File: src/rtl/seg7_pkg.sv
// Shared definitions for the seven-segment display arbitration slice.
//   - seg7 mode codes and the mode-code width
//   - FSM state type of the arbiter
//   - rr_search: round-robin search for the next set bit, with wrap-around
package seg7_pkg;

  localparam int unsigned SEG7_TYPE_W = 4;
  localparam int unsigned SEG7_MAX_REQ = 8;

  localparam logic [SEG7_TYPE_W-1:0] SEG7_T_INT  = 4'd0;
  localparam logic [SEG7_TYPE_W-1:0] SEG7_T_IR   = 4'd1;
  localparam logic [SEG7_TYPE_W-1:0] SEG7_T_RTC  = 4'd2;
  localparam logic [SEG7_TYPE_W-1:0] SEG7_T_UART = 4'd3;
  localparam logic [SEG7_TYPE_W-1:0] SEG7_T_PS2  = 4'd6;
  localparam logic [SEG7_TYPE_W-1:0] SEG7_T_USB  = 4'd10;
  localparam logic [SEG7_TYPE_W-1:0] SEG7_T_SD   = 4'd11;
  localparam logic [SEG7_TYPE_W-1:0] SEG7_T_EXT  = 4'd12;

  typedef enum logic {
    StIdle,
    StOwn
  } arb_state_e;

  // Index of the first set bit of vec[n-1:0], scanning from start upwards with wrap-around.
  // Returns 0 when vec is empty; callers qualify the result with their own "any" flag.
  function automatic logic [2:0] rr_search(input logic [SEG7_MAX_REQ-1:0] vec,
                                           input int unsigned start,
                                           input int unsigned n);
    logic [2:0]  win;
    logic        found;
    int unsigned idx;
    win   = 3'd0;
    found = 1'b0;
    for (int unsigned i = 0; i < SEG7_MAX_REQ; i++) begin
      idx = (start + i) % n;
      if (i < n && !found && vec[idx]) begin
        win   = idx[2:0];
        found = 1'b1;
      end
    end
    return win;
  endfunction

endpackage

File: src/rtl/seg7_ms_prescaler.sv
// Millisecond prescaler: free-running counter 0..CLK_PER_MS-1, cleared only by reset.
// Ports:
//   clk     - system clock
//   rstn    - asynchronous active-low reset
//   ms_tick - one-cycle pulse in the cycle following the terminal count
module seg7_ms_prescaler #(
  parameter int unsigned CLK_PER_MS = 100000
) (
  input  logic clk,
  input  logic rstn,
  output logic ms_tick
);

  localparam int unsigned CntW = (CLK_PER_MS > 1) ? $clog2(CLK_PER_MS) : 1;
  localparam logic [CntW-1:0] TermCnt = CntW'(CLK_PER_MS - 1);

  logic [CntW-1:0] cnt_q, cnt_d;
  logic            tick_q, tick_d;

  always_comb begin
    tick_d = (cnt_q == TermCnt);
    cnt_d  = tick_d ? '0 : cnt_q + 1'b1;
  end

  always_ff @(posedge clk or negedge rstn) begin
    if (!rstn) begin
      cnt_q  <= '0;
      tick_q <= 1'b0;
    end else begin
      cnt_q  <= cnt_d;
      tick_q <= tick_d;
    end
  end

  assign ms_tick = tick_q;

endmodule

File: src/rtl/seg7_disp_arb.sv
// Arbiter for the shared 4-digit seven-segment display.
// Requesters are granted round-robin; a grant is held for at least HOLD_MS ms before a
// hold-expiry rotation, key_next forces a rotation, lock suppresses hold-expiry rotation,
// and the internal idle pattern is shown when nobody requests.
// Ports:
//   clk, rstn  - 100 MHz clock, asynchronous active-low reset
//   req        - per-requester level request
//   req_type   - 4-bit mode code per requester, requester i at [4i+3:4i]
//   req_data   - 16-bit value per requester, requester i at [16i+15:16i]
//   key_next   - debounced one-cycle pulse forcing a rotation
//   lock       - suppresses hold-expiry rotation while high
//   gnt        - one-hot grant or all zeros
//   seg7_type  - mode code to the display driver
//   seg7_data  - value to the display driver
//   ms_tick    - 1 ms pulse, exported for the display scan logic
module seg7_disp_arb
  import seg7_pkg::*;
#(
  parameter int unsigned NREQ       = 4,
  parameter int unsigned CLK_PER_MS = 100000,
  parameter int unsigned HOLD_MS    = 2000,
  parameter logic [3:0]  IDLE_TYPE  = 4'd0
) (
  input  logic               clk,
  input  logic               rstn,
  input  logic [NREQ-1:0]    req,
  input  logic [4*NREQ-1:0]  req_type,
  input  logic [16*NREQ-1:0] req_data,
  input  logic               key_next,
  input  logic               lock,
  output logic [NREQ-1:0]    gnt,
  output logic [3:0]         seg7_type,
  output logic [15:0]        seg7_data,
  output logic               ms_tick
);

  localparam int unsigned IdxW  = $clog2(NREQ);
  localparam int unsigned HoldW = $clog2(HOLD_MS + 1);
  localparam logic [HoldW-1:0] HoldMax = HoldW'(HOLD_MS);

  arb_state_e       state_q, state_d;
  logic [IdxW-1:0]  cur_q, cur_d;
  logic [HoldW-1:0] hold_q, hold_d;

  logic [NREQ-1:0]         cur_oh;
  logic [NREQ-1:0]         others;
  logic                    others_any;
  logic [SEG7_MAX_REQ-1:0] req_ext;
  logic [SEG7_MAX_REQ-1:0] others_ext;
  logic [IdxW-1:0]         win_all;
  logic [IdxW-1:0]         win_other;
  logic [NREQ-1:0]         gnt_d;
  logic [3:0]              type_d;
  logic [15:0]             data_d;

  seg7_ms_prescaler #(
    .CLK_PER_MS(CLK_PER_MS)
  ) u_prescaler (
    .clk    (clk),
    .rstn   (rstn),
    .ms_tick(ms_tick)
  );

  // Round-robin candidates: win_all may return cur itself (searched last), win_other never does.
  always_comb begin
    cur_oh     = {{(NREQ-1){1'b0}}, 1'b1} << cur_q;
    others     = req & ~cur_oh;
    others_any = |others;
    req_ext    = '0;
    others_ext = '0;
    req_ext[NREQ-1:0]    = req;
    others_ext[NREQ-1:0] = others;
    win_all   = IdxW'(rr_search(req_ext, int'(cur_q) + 1, NREQ));
    win_other = IdxW'(rr_search(others_ext, int'(cur_q) + 1, NREQ));
  end

  // Next-state decision; triggers in OWN are prioritised drop > key_next > hold expiry.
  always_comb begin
    state_d = state_q;
    cur_d   = cur_q;
    hold_d  = hold_q;
    case (state_q)
      StIdle: begin
        if (|req) begin
          state_d = StOwn;
          cur_d   = win_all;
          hold_d  = '0;
        end
      end
      StOwn: begin
        if (!req[cur_q]) begin
          // A simultaneous key_next is absorbed by the drop rotation.
          if (others_any) begin
            cur_d  = win_other;
            hold_d = '0;
          end else begin
            state_d = StIdle;
          end
        end else if (key_next) begin
          // With no other requester the owner is kept but its hold time restarts.
          if (others_any) begin
            cur_d = win_other;
          end
          hold_d = '0;
        end else if (hold_q == HoldMax && !lock && others_any) begin
          cur_d  = win_other;
          hold_d = '0;
        end else if (ms_tick && hold_q != HoldMax) begin
          hold_d = hold_q + 1'b1;
        end
      end
      default: state_d = StIdle;
    endcase
  end

  // Outputs follow the next owner so a grant change is visible one cycle after its trigger.
  always_comb begin
    if (state_d == StOwn) begin
      gnt_d  = {{(NREQ-1){1'b0}}, 1'b1} << cur_d;
      type_d = req_type[4*cur_d +: 4];
      data_d = req_data[16*cur_d +: 16];
    end else begin
      gnt_d  = '0;
      type_d = IDLE_TYPE;
      data_d = '0;
    end
  end

  always_ff @(posedge clk or negedge rstn) begin
    if (!rstn) begin
      state_q   <= StIdle;
      cur_q     <= '0;
      hold_q    <= '0;
      gnt       <= '0;
      seg7_type <= IDLE_TYPE;
      seg7_data <= '0;
    end else begin
      state_q   <= state_d;
      cur_q     <= cur_d;
      hold_q    <= hold_d;
      gnt       <= gnt_d;
      seg7_type <= type_d;
      seg7_data <= data_d;
    end
  end

endmodule

File: config.mk
export PLATFORM = ihp-sg13g2
export DESIGN_NAME = seg7_disp_arb
export DESIGN_NICKNAME = d
export VERILOG_FILES = /design/src/rtl/seg7_pkg.sv /design/src/rtl/seg7_ms_prescaler.sv /design/src/rtl/seg7_disp_arb.sv
export SDC_FILE = /design/constraint.sdc
export NUM_CORES = 1
export LEC_CHECK = 0
export ABC_AREA = 1
export BUFFER_PORTS_ARGS = -buffer_cell sg13g2_buf_2
export CAP_MARGIN = 20
export CORE_ASPECT_RATIO = 1.25
export CORE_MARGIN = 25
export CORE_UTILIZATION = 41
export CTS_CLUSTER_DIAMETER = 60
export DETAILED_ROUTE_END_ITERATION = 10
export GPL_ROUTABILITY_DRIVEN = 0
export PLACE_DENSITY = 0.78
export SYNTH_ARGS = -nofsm -noshare
export SYNTH_HDL_FRONTEND = slang
export SYNTH_SLANG_ARGS = --single-unit
File: constraint.sdc
create_clock -name clk -period 1.48 [get_ports clk]
set_clock_uncertainty 0.15 [all_clocks]
set_input_delay 0.37 -clock clk [delete_from_list [all_inputs] [get_ports clk]]
set_output_delay 0.37 -clock clk [all_outputs]
set_load 0.01 [all_outputs]
==> impl_metrics.json, run 1 <==
{
  "hp-class": "flip-flop to flip-flop",
  "synth-compound-area-share_pct": 3.606,
  "drv_fanout": 0,
  "fin_crit_sh_pct": 123.5,
  "power.density_nw_per_um2": 978.4,
  "num_rows": 34,
  "drt-metal2-wl_um": 7778,
  "max_cap_viol_count": 0,
  "synth_xor_area_share_pct": 1.772,
  "r2r-start": "cur_q[0]",
  "r2r_end": "seg7_data[15]",
  "hpwl_um": 11510,
  "drt_wl_total_um": 15020,
  "numCtsBuffers": 9,
  "wl_metal3_um": 6760,
  "rr_worst_depth": 17,
  "yosys.area_share.simple_pct": 40.37,
  "synthesis.area_sq_um": 5735,
  "crit_chain": "buf_8, nand2_2, o21ai_1, nor2_2, nor3_2, buf_2, nand2_2, nand2_2, o21ai_1, buf_2, buf_2, nor2_2, buf_8, nand2_2, nand2_1, nor2_2, nor2_1",
  "track_usage_pct": 7.069,
  "grt_util_metal4_pct": 0.1270,
  "setup.worst_path.class": "flip-flop to flip-flop",
  "critPathMostFrequentCell": "nand2_2",
  "grt_pass1_wl_um": 22640,
  "r2r_slack_ns": -0.35,
  "num_antenna_cells": 0,
  "dieArea_sq_um": 28390,
  "p_total_mw": 8.333,
  "initialDrtViolationCount": 224,
  "required_ns": 1.44,
  "dieWidth_um": 155.8,
  "grt_max_degree": 9,
  "grt_use_metal3_pct": 11.59,
  "cts_num_sinks": 56,
  "fmax_mhz": 547.3,
  "routedWlPerCell_um": 23.11,
  "setup_viol": 35,
  "cp_slowest_cell": "dfrbpq_2",
  "drive_gt1_share_pct": 44.31,
  "hold_ws_ns": 0.1358,
  "yosysSeqAreaShare_pct": 47.83,
  "clockBufferDepth": 2,
  "synth.avg_cell_area_sq_um": 13.75,
  "remaining_drc_errors": 0,
  "synth_warnings": 1,
  "hold_viol": 0,
  "worst_slew_pin_slew_ns": 0.2204,
  "fin_ws_ns": -0.3472,
  "synth_area_leaders": "dfrbpq_1 48%, nand2_1 12%, nand3_1 11%",
  "synth_comb_area_leader": "simple AND/OR/NAND/NOR gates",
  "status": "finished with violations",
  "max_stage_delay_ns": 0.23,
  "grt-ovfl-total": 0,
  "worstSetupEndpointType": "flip-flop",
  "antenna_found_initial": 0,
  "synth_common_cells": "93 x nand2_1, 68 x nor2_1, 67 x nand3_1",
  "synth_area_leader_cell": "dfrbpq_1",
  "clk_pin_slew_ns": 0.05,
  "startpoint": "cur_q[0]",
  "via_per_inst": 5.358,
  "route.metal4.wl_um": 482,
  "tapCellCount": 0,
  "tritoncts": "built",
  "post-place-ws_ns": -0.4646,
  "synth_flop_cell": "dfrbpq_1",
  "post-route-util_pct": 63.04,
  "cp_data_arrival_time_ns": 1.78,
  "synthMuxAreaShare_pct": 0,
  "yosysMostFrequentCell": "nand2_1",
  "synth_cells": 417,
  "synth.top_cell.area_share_pct": 47.83,
  "initial_utilization_pct": 42.45,
  "fin_crit_ns": 1.827,
  "syn_to_final_growth_pct": 48.50,
  "coreArea_sq_um": 13510,
  "drt_first_pass_iters": 4,
  "p_leak_nw": 381.3,
  "metal2_usage_pct": 17.11,
  "syn_nets": 505,
  "vias": 3483,
  "worst_hold_startpoint": "u_prescaler.cnt_q[13]",
  "max_slew_margin_pct": 91.21,
  "cts-root-buf": "buf_4",
  "min_path_cells": 1,
  "rsz0062_at_grt": "true",
  "ys_seq_elements": 56,
  "cp_top_family": "simple AND/OR/NAND/NOR gates",
  "violations": "negative setup slack",
  "crit_buf_inv": 5,
  "synth_cell_types": 28,
  "slew_viol_final": 0,
  "ios": 113,
  "cp-start-kind": "flip-flop",
  "holdPathEnd": "u_prescaler.cnt_q[13]",
  "grt_pass1_vias": 3588,
  "htree_levels": 3,
  "drtAntennaViolNets": 0,
  "nets": 733,
  "critPathMaxFanout": 8,
  "die_y_um": 182.2,
  "port_buffers": 112,
  "peakVddDrop_v": 0.03375,
  "clk_latency_ns": 0.24,
  "grt.busiest_layer": "Metal2"
}
flip-flops by register name, summed over array words and instances (netlist names):
register and flops:
u_prescaler.cnt_q 17, seg7_data 16, seg7_type 4, state_q 1
hold_q 11, u_prescaler.ms_tick 1, cur_q 2, gnt 4
cell usage in the layout (no fill, tap or decap), drive strengths merged:
| cell | instances |
|---|---|
| and3 | 2 |
| nor2b | 10 |
| buf | 252 |
| a221oi | 1 |
| a22oi | 1 |
| dfrbpq | 56 |
| nor2 | 69 |
| and2 | 2 |
| a21oi | 11 |
| nand2 | 96 |
| inv | 34 |
| nor4 | 2 |
| xor2 | 3 |
| nor3 | 21 |
| o21ai | 9 |
| nand2b | 5 |
| nand3 | 67 |
| nand4 | 5 |
| xnor2 | 4 |
where the power goes:
part / total [mW] / internal (mW) / switching, mW
logic: 5.03 / 2.54 / 2.49
clock network: 0.596 / 0.277 / 0.318
registers: 2.71 / 2.63 / 0.0750
total: 8.33 / 5.45 / 2.88
layer usage:
layer   vias to the layer above  share of wire, %
Metal3                       90                45
Metal2                     1535                52
Metal1                     1858                 -
Metal5                        -                 0
Metal4                        0               3.2
worst max path at each step:
| stage | end | slack [ns] | depth (start not counted) |
|---|---|---|---|
| 3_5_place_dp | seg7_data[4] | -0.46 | 16 |
| 4_1_cts | seg7_data[3] | -0.21 | 14 |
| 3_3_place_gp | seg7_data[3] | -0.38 | 15 |
| 5_1_grt | seg7_data[15] | -0.44 | 17 |
| 6_report | seg7_data[15] | -0.35 | 17 |
| 2_1_floorplan | seg7_data[1] | -0.13 | 14 |
per-stage QoR:
step           TNS (ns)  cells  area (sq um)
2_1_floorplan    -2.654    417          5855
3_3_place_gp     -10.39    607          7464
3_5_place_dp     -11.84    607          7464
4_1_cts          -4.289    652          8125
5_1_grt          -11.06    650          8517
6_report         -7.138    650          8517
kinds of logic after synthesis:
| logic type | Yosys count |
|---|---|
| xor+xnor | 7 |
| simple gates | 279 |
| compound gates | 22 |
| flops | 56 |
| buf+inv | 53 |
layout make-up:
| cell class | instances | area [sq um] |
|---|---|---|
| Fill cell | 672 | 4993 |
| Multi-Input combinational cell | 308 | 3016 |
| Sequential cell | 56 | 2758 |
| Timing Repair Buffer | 236 | 2344 |
| Inverter | 34 | 217.7 |
| Clock buffer | 16 | 181.4 |
timing repair:
item,in CTS,in global routing
endpoints found under the setup margin,35,40
setup buffers,35,11
endpoints found under the hold margin,0,0
hold buffers,0,0
pin swaps,17,43
resized for setup,50,96
Power figures use the tool's default switching activity.
==> run 2, diff against run 1 <==
- CORE_MARGIN: 25 -> unset
==> run 2 against run 1 <==
Against the previous run: the run still ends with negative setup slack unresolved; register-to-register slack improved by 0.09 ns; setup slack improved by 0.090 ns; largest power group unchanged; die area decreased by 17%; sequential share of layout area increased by 0.32 points; flip-flop and latch count unchanged; count of clock-buffer cells in the layout unchanged; combinational power decreased by 5.0%; critical path depth decreased by 2; sequential power about the same; fmax increased by 5.2%; clock power decreased by 2%.
==> impl_metrics.json, run 2 (synthesis gave the netlist of run 1 again) <==
{
  "clkPwrFrac_pct": 7.3,
  "rsz0062_at_grt": "true",
  "post-route-util_pct": 62.42,
  "r2r_slack_ns": -0.26,
  "hold_ws_ns": 0.1423,
  "remaining_drc_errors": 0,
  "htree_levels": 3,
  "hp-class": "flip-flop to flip-flop",
  "fmax_mhz": 575.5,
  "via_per_inst": 5.408,
  "dieWidth_um": 140.8,
  "route.metal4.wl_um": 500,
  "post_dp_cell_area_sq_um": 7664,
  "hold_viol": 0,
  "cts_hold_buf": 0,
  "tritoncts": "built",
  "crit_chain": "buf_8, o21ai_1, nor2_1, nor3_2, buf_2, nand2_2, nand2_1, o21ai_1, buf_8, nor2_2, buf_4, nand2_2, nand2_1, nor2_1, nor2_1",
  "vias": 3515,
  "p_int_mw": 5.427,
  "coreArea_sq_um": 13510,
  "reg_top3": "u_prescaler.cnt_q x17, seg7_data x16, hold_q x11",
  "peakVddDrop_v": 0.02271,
  "status": "finished with violations",
  "cp_slowest_cell": "dfrbpq_2",
  "wl_metal3_um": 5990,
  "port_buffers": 112,
  "fin_ws_ns": -0.2576,
  "track_usage_pct": 7.961,
  "slew_viol_final": 0,
  "swShare_pct": 32.95,
  "drv_fanout": 0,
  "cts_num_sinks": 56,
  "worstSetupEndpointType": "flip-flop",
  "top_register": "u_prescaler.cnt_q",
  "final_cell_mix": "132 x buf_2, 84 x buf_1, 77 x nand2_1, 67 x nand3_1, 57 x nor2_1",
  "drt-metal2-wl_um": 7620,
  "final_common_cell": "buf_2",
  "largest_reg_flops": 17,
  "routedWlPerCell_um": 21.71,
  "initialDrtViolationCount": 205,
  "die_y_um": 167.2,
  "numCtsBuffers": 9,
  "required_ns": 1.44,
  "switchingPower_mw": 2.668,
  "clk_pin_slew_ns": 0.05,
  "initial_utilization_pct": 42.45,
  "tapCellCount": 0,
  "design_area_sq_um": 8433,
  "drtAntennaViolNets": 0,
  "max_stage_delay_ns": 0.21,
  "critPathMaxFanout": 6,
  "grt_pass1_vias": 3554,
  "clockBufferDepth": 2,
  "comb_power_share_pct": 59.1,
  "num_rows": 34,
  "clk_latency_ns": 0.23,
  "cp_data_arrival_time_ns": 1.69,
  "nets": 733,
  "max_slew_margin_pct": 90.35,
  "grt_max_degree": 9,
  "drt_first_pass_iters": 4,
  "setup.worst_path.class": "flip-flop to flip-flop",
  "power.density_nw_per_um2": 959.9,
  "cts-root-buf": "buf_4",
  "hpwl_um": 10930,
  "fin_crit_sh_pct": 117.4,
  "num_antenna_cells": 0,
  "setup_viol": 34,
  "p_total_mw": 8.095,
  "crit_buf_inv": 4,
  "critPathMostFrequentCell": "nor2_1",
  "drt_wl_total_um": 14110,
  "dieArea_sq_um": 23540,
  "violations": "negative setup slack",
  "syn_to_final_growth_pct": 47.04,
  "p_leak_nw": 383.9,
  "grt_pass1_wl_um": 21560,
  "cp-start-kind": "flip-flop",
  "seq_power_share_pct": 33.7,
  "drive_gt1_share_pct": 37.23,
  "max_cap_viol_count": 0,
  "fin_crit_ns": 1.738,
  "antenna_found_initial": 0,
  "ios": 113,
  "grt-ovfl-total": 0,
  "cp_top_family": "simple AND/OR/NAND/NOR gates",
  "worst_slew_pin_slew_ns": 0.2420
}
==> run 2: changes by cell type in the layout (fill, tap and decap cells not counted), moves of 2 or more <==
cell     delta
nand2_1    +35
nand2_2    -35
nor2_1     +26
nor2_2     -26
buf_1       -6
nor3_1      -5
nor3_2      +5
buf_8       +4
a21oi_1     -2
a21oi_2     +2
==> run 2: final timing paths <==
kind,cells past startpoint,end,start
min in group asynchronous,1,gnt[0],rstn
setup / recovery,15,seg7_data[10],cur_q[0]
max in group asynchronous,3,hold_q[7],rstn
setup reg to reg,15,seg7_data[10],cur_q[0]
hold reg to reg,1,u_prescaler.cnt_q[13],u_prescaler.cnt_q[13]
hold / removal,1,u_prescaler.cnt_q[13],u_prescaler.cnt_q[13]
==> run 2: worst reg2reg max path: stages (launching register included) <==
cell	delay, ns
dfrbpq_2	0.21
buf_8	0.09
o21ai_1	0.15
nor2_1	0.08
nor3_2	0.09
buf_2	0.10
nand2_2	0.06
nand2_1	0.05
o21ai_1	0.08
buf_8	0.11
nor2_2	0.12
buf_4	0.15
nand2_2	0.04
nand2_1	0.04
nor2_1	0.05
nor2_1	0.05
==> run 2: timing repair <==
item / 4_1_cts / 5_1_grt
cloned: 0 / 0
pin swaps: 26 / 25
gates resized for setup: 37 / 52
setup buffers: 18 / 10
endpoints found under the setup margin: 37 / 40
endpoints found under the hold margin: 0 / 0
==> run 2: power groups by stage <==
stage | registers [mW] | clock network [mW] | logic (mW)
finish | 2.73 | 0.587 | 4.78
CTS | 2.72 | 0.604 | 4.29
floorplan | 2.79 | 0 | 2.23
global route | 2.75 | 0.655 | 5.18
detailed placement | 2.74 | 0 | 4.03
global placement | 2.75 | 0 | 3.89
==> run 2: layout make-up <==
| class | count | area (sq um) |
|---|---|---|
| Fill cell | 682 | 5077 |
| Multi-Input combinational cell | 308 | 2850 |
| Sequential cell | 56 | 2758 |
| Timing Repair Buffer | 236 | 2419 |
| Inverter | 34 | 225.0 |
| Clock buffer | 16 | 181.4 |
==> run 2: layer usage <==
metal | track usage [%] | part of all wire [%]
Metal5 | 0 | 0
Metal4 | 0.2703 | 3.5
Metal3 | 12.33 | 42
Metal2 | 20.08 | 54
==> run 2: metrics by stage <==
step                TNS (ns)  worst slack (ns)  instances
floorplan             -2.654           -0.1259        417
global placement      -10.02           -0.3692        609
detailed placement    -12.37           -0.5736        610
CTS                   -3.981           -0.2017        643
global route          -9.656           -0.3786        650
finish                -5.595           -0.2576        650
==> run 3, diff against run 2 <==
- clock period: 1.48 -> 1.5 ns (I/O delays scaled with it)
==> run 3 against run 2 <==
Against the previous run: the flow still finishes with violations (negative setup slack); sequential share of layout area fell by 0.55 points; via count grew 0.91%; fmax is 3.0% lower; non-clock buffer count is 9 higher; setup slack got worse by 0.034 ns; global-route usage fell by 0.10 points; largest power group unchanged.
==> impl_metrics.json, run 3 (synthesis gave the netlist of run 1 again) <==
{
  "worstSetupEndpointType": "flip-flop",
  "post-place-ws_ns": -0.4792,
  "drv_fanout": 0,
  "fin_crit_sh_pct": 119.5,
  "cp-start-kind": "flip-flop",
  "drt_first_pass_iters": 4,
  "clk_latency_ns": 0.23,
  "final_cell_mix": "133 x buf_2, 96 x buf_1, 67 x nand3_1, 53 x nand2_1, 50 x dfrbpq_1",
  "tritoncts": "built",
  "fmax_mhz": 558.1,
  "hp-class": "flip-flop to flip-flop",
  "cp_data_arrival_time_ns": 1.74,
  "largest_reg_flops": 17,
  "peakVddDrop_v": 0.01921,
  "crit_buf_inv": 5,
  "placedCellCount": 608,
  "reg_top3": "u_prescaler.cnt_q x17, seg7_data x16, hold_q x11",
  "drt_wl_total_um": 14180,
  "vias": 3547,
  "clockBufferDepth": 2,
  "max_slew_margin_pct": 92.90,
  "max_cap_viol_count": 0,
  "grt_max_degree": 9,
  "worst_slew_pin_slew_ns": 0.1780,
  "grt_pass1_vias": 3568,
  "coreArea_sq_um": 13510,
  "dieWidth_um": 140.8,
  "status": "finished with violations",
  "initial_utilization_pct": 42.45,
  "crit_chain": "buf_1, inv_2, nand2_2, nand2_2, nor2_2, nor3_2, buf_2, nand2_2, nand2_1, o21ai_1, buf_8, nor2_2, buf_4, nand2_1, nand2_1, nor2_2, nor2_2",
  "syn_to_final_growth_pct": 49.35,
  "port_buffers": 112,
  "nFillCells": 650,
  "hold_viol": 0,
  "required_ns": 1.45,
  "max_stage_delay_ns": 0.23,
  "num_antenna_cells": 0,
  "fin_crit_ns": 1.792,
  "violations": "negative setup slack",
  "final_common_cell": "buf_2",
  "routedWlPerCell_um": 21.51,
  "antenna_found_initial": 0,
  "finalSetupTns_ns": -6.979,
  "hpwl_um": 10510,
  "via_per_inst": 5.382,
  "drtAntennaViolNets": 0,
  "nets": 742,
  "cts_num_sinks": 56,
  "fin_ws_ns": -0.2919,
  "p_leak_nw": 381.4,
  "grt-ovfl-total": 0,
  "cp_top_family": "simple AND/OR/NAND/NOR gates",
  "cp_slowest_cell": "dfrbpq_2",
  "die_y_um": 167.2,
  "grt_pass1_wl_um": 21420,
  "setup.worst_path.class": "flip-flop to flip-flop",
  "critPathMaxFanout": 8,
  "ios": 113,
  "cts-root-buf": "buf_4",
  "tapCellCount": 0,
  "numCtsBuffers": 9,
  "rsz0062_at_grt": "true",
  "power.density_nw_per_um2": 937.5,
  "critPathMostFrequentCell": "nor2_2",
  "remaining_drc_errors": 0,
  "dieArea_sq_um": 23540,
  "post-route-util_pct": 63.40,
  "drive_gt1_share_pct": 42.03,
  "fin_cells": 659,
  "cts_hold_buf": 0,
  "setup_viol": 35,
  "clk_pin_slew_ns": 0.05,
  "initialDrtViolationCount": 250,
  "slew_viol_final": 0,
  "track_usage_pct": 7.859,
  "hold_ws_ns": 0.1159,
  "top_register": "u_prescaler.cnt_q",
  "num_rows": 34,
  "htree_levels": 3
}
[run 3: where the power goes]
part	internal (mW)	total, mW	switching, mW
clock network	0.274	0.576	0.302
logic	2.38	4.76	2.38
registers	2.60	2.69	0.0925
total	5.25	8.03	2.78
[run 3: worst register-to-register path, stage by stage, from the launching register on]
cell and delay, ns:
dfrbpq_2 0.23, buf_1 0.09, inv_2 0.06, nand2_2 0.05, nand2_2 0.04, nor2_2 0.03
nor3_2 0.11, buf_2 0.12, nand2_2 0.09, nand2_1 0.06, o21ai_1 0.08, buf_8 0.11
nor2_2 0.10, buf_4 0.15, nand2_1 0.06, nand2_1 0.05, nor2_2 0.04, nor2_2 0.05
[run 3: worst paths after layout]
kind | start | end | slack (ns) | cells after the start
max in group asynchronous | rstn | seg7_data[1] | 0.63 | 3
min in group asynchronous | rstn | gnt[2] | 0.22 | 1
hold / removal | u_prescaler.cnt_q[0] | u_prescaler.cnt_q[0] | 0.12 | 1
hold reg to reg | u_prescaler.cnt_q[0] | u_prescaler.cnt_q[0] | 0.12 | 1
setup reg to reg | cur_q[0] | seg7_data[12] | -0.29 | 17
setup / recovery | cur_q[0] | seg7_data[12] | -0.29 | 17
[run 3: area by class of cell]
type,count,area (sq um),share of cell area (%)
Clock buffer,16,181.4,2.118
Inverter,34,226.8,2.648
Multi-Input combinational cell,308,2992,34.93
Sequential cell,56,2754,32.15
Timing Repair Buffer,245,2411,28.15
[run 3: layer usage]
| metal | GRT usage [%] | wire [um] |
|---|---|---|
| Metal5 | 0 | 2 |
| Metal4 | 0 | 772 |
| Metal3 | 12.45 | 6014 |
| Metal2 | 19.73 | 7389 |
[run 3: timing repair]
item	CTS	global route
endpoints found under the setup margin	36	40
endpoints found under the hold margin	0	0
setup buffers	18	25
pin swaps	27	26
resized for setup	66	76
[run 3: stage by stage]
stage / cell area [sq um] / total power [mW]
after global routing: 8566 / 8.523
final: 8566 / 8.030
after CTS: 8092 / 7.442
after global placement: 7466 / 5.985
after detailed placement: 7466 / 6.059
after floorplan: 5848 / 4.950
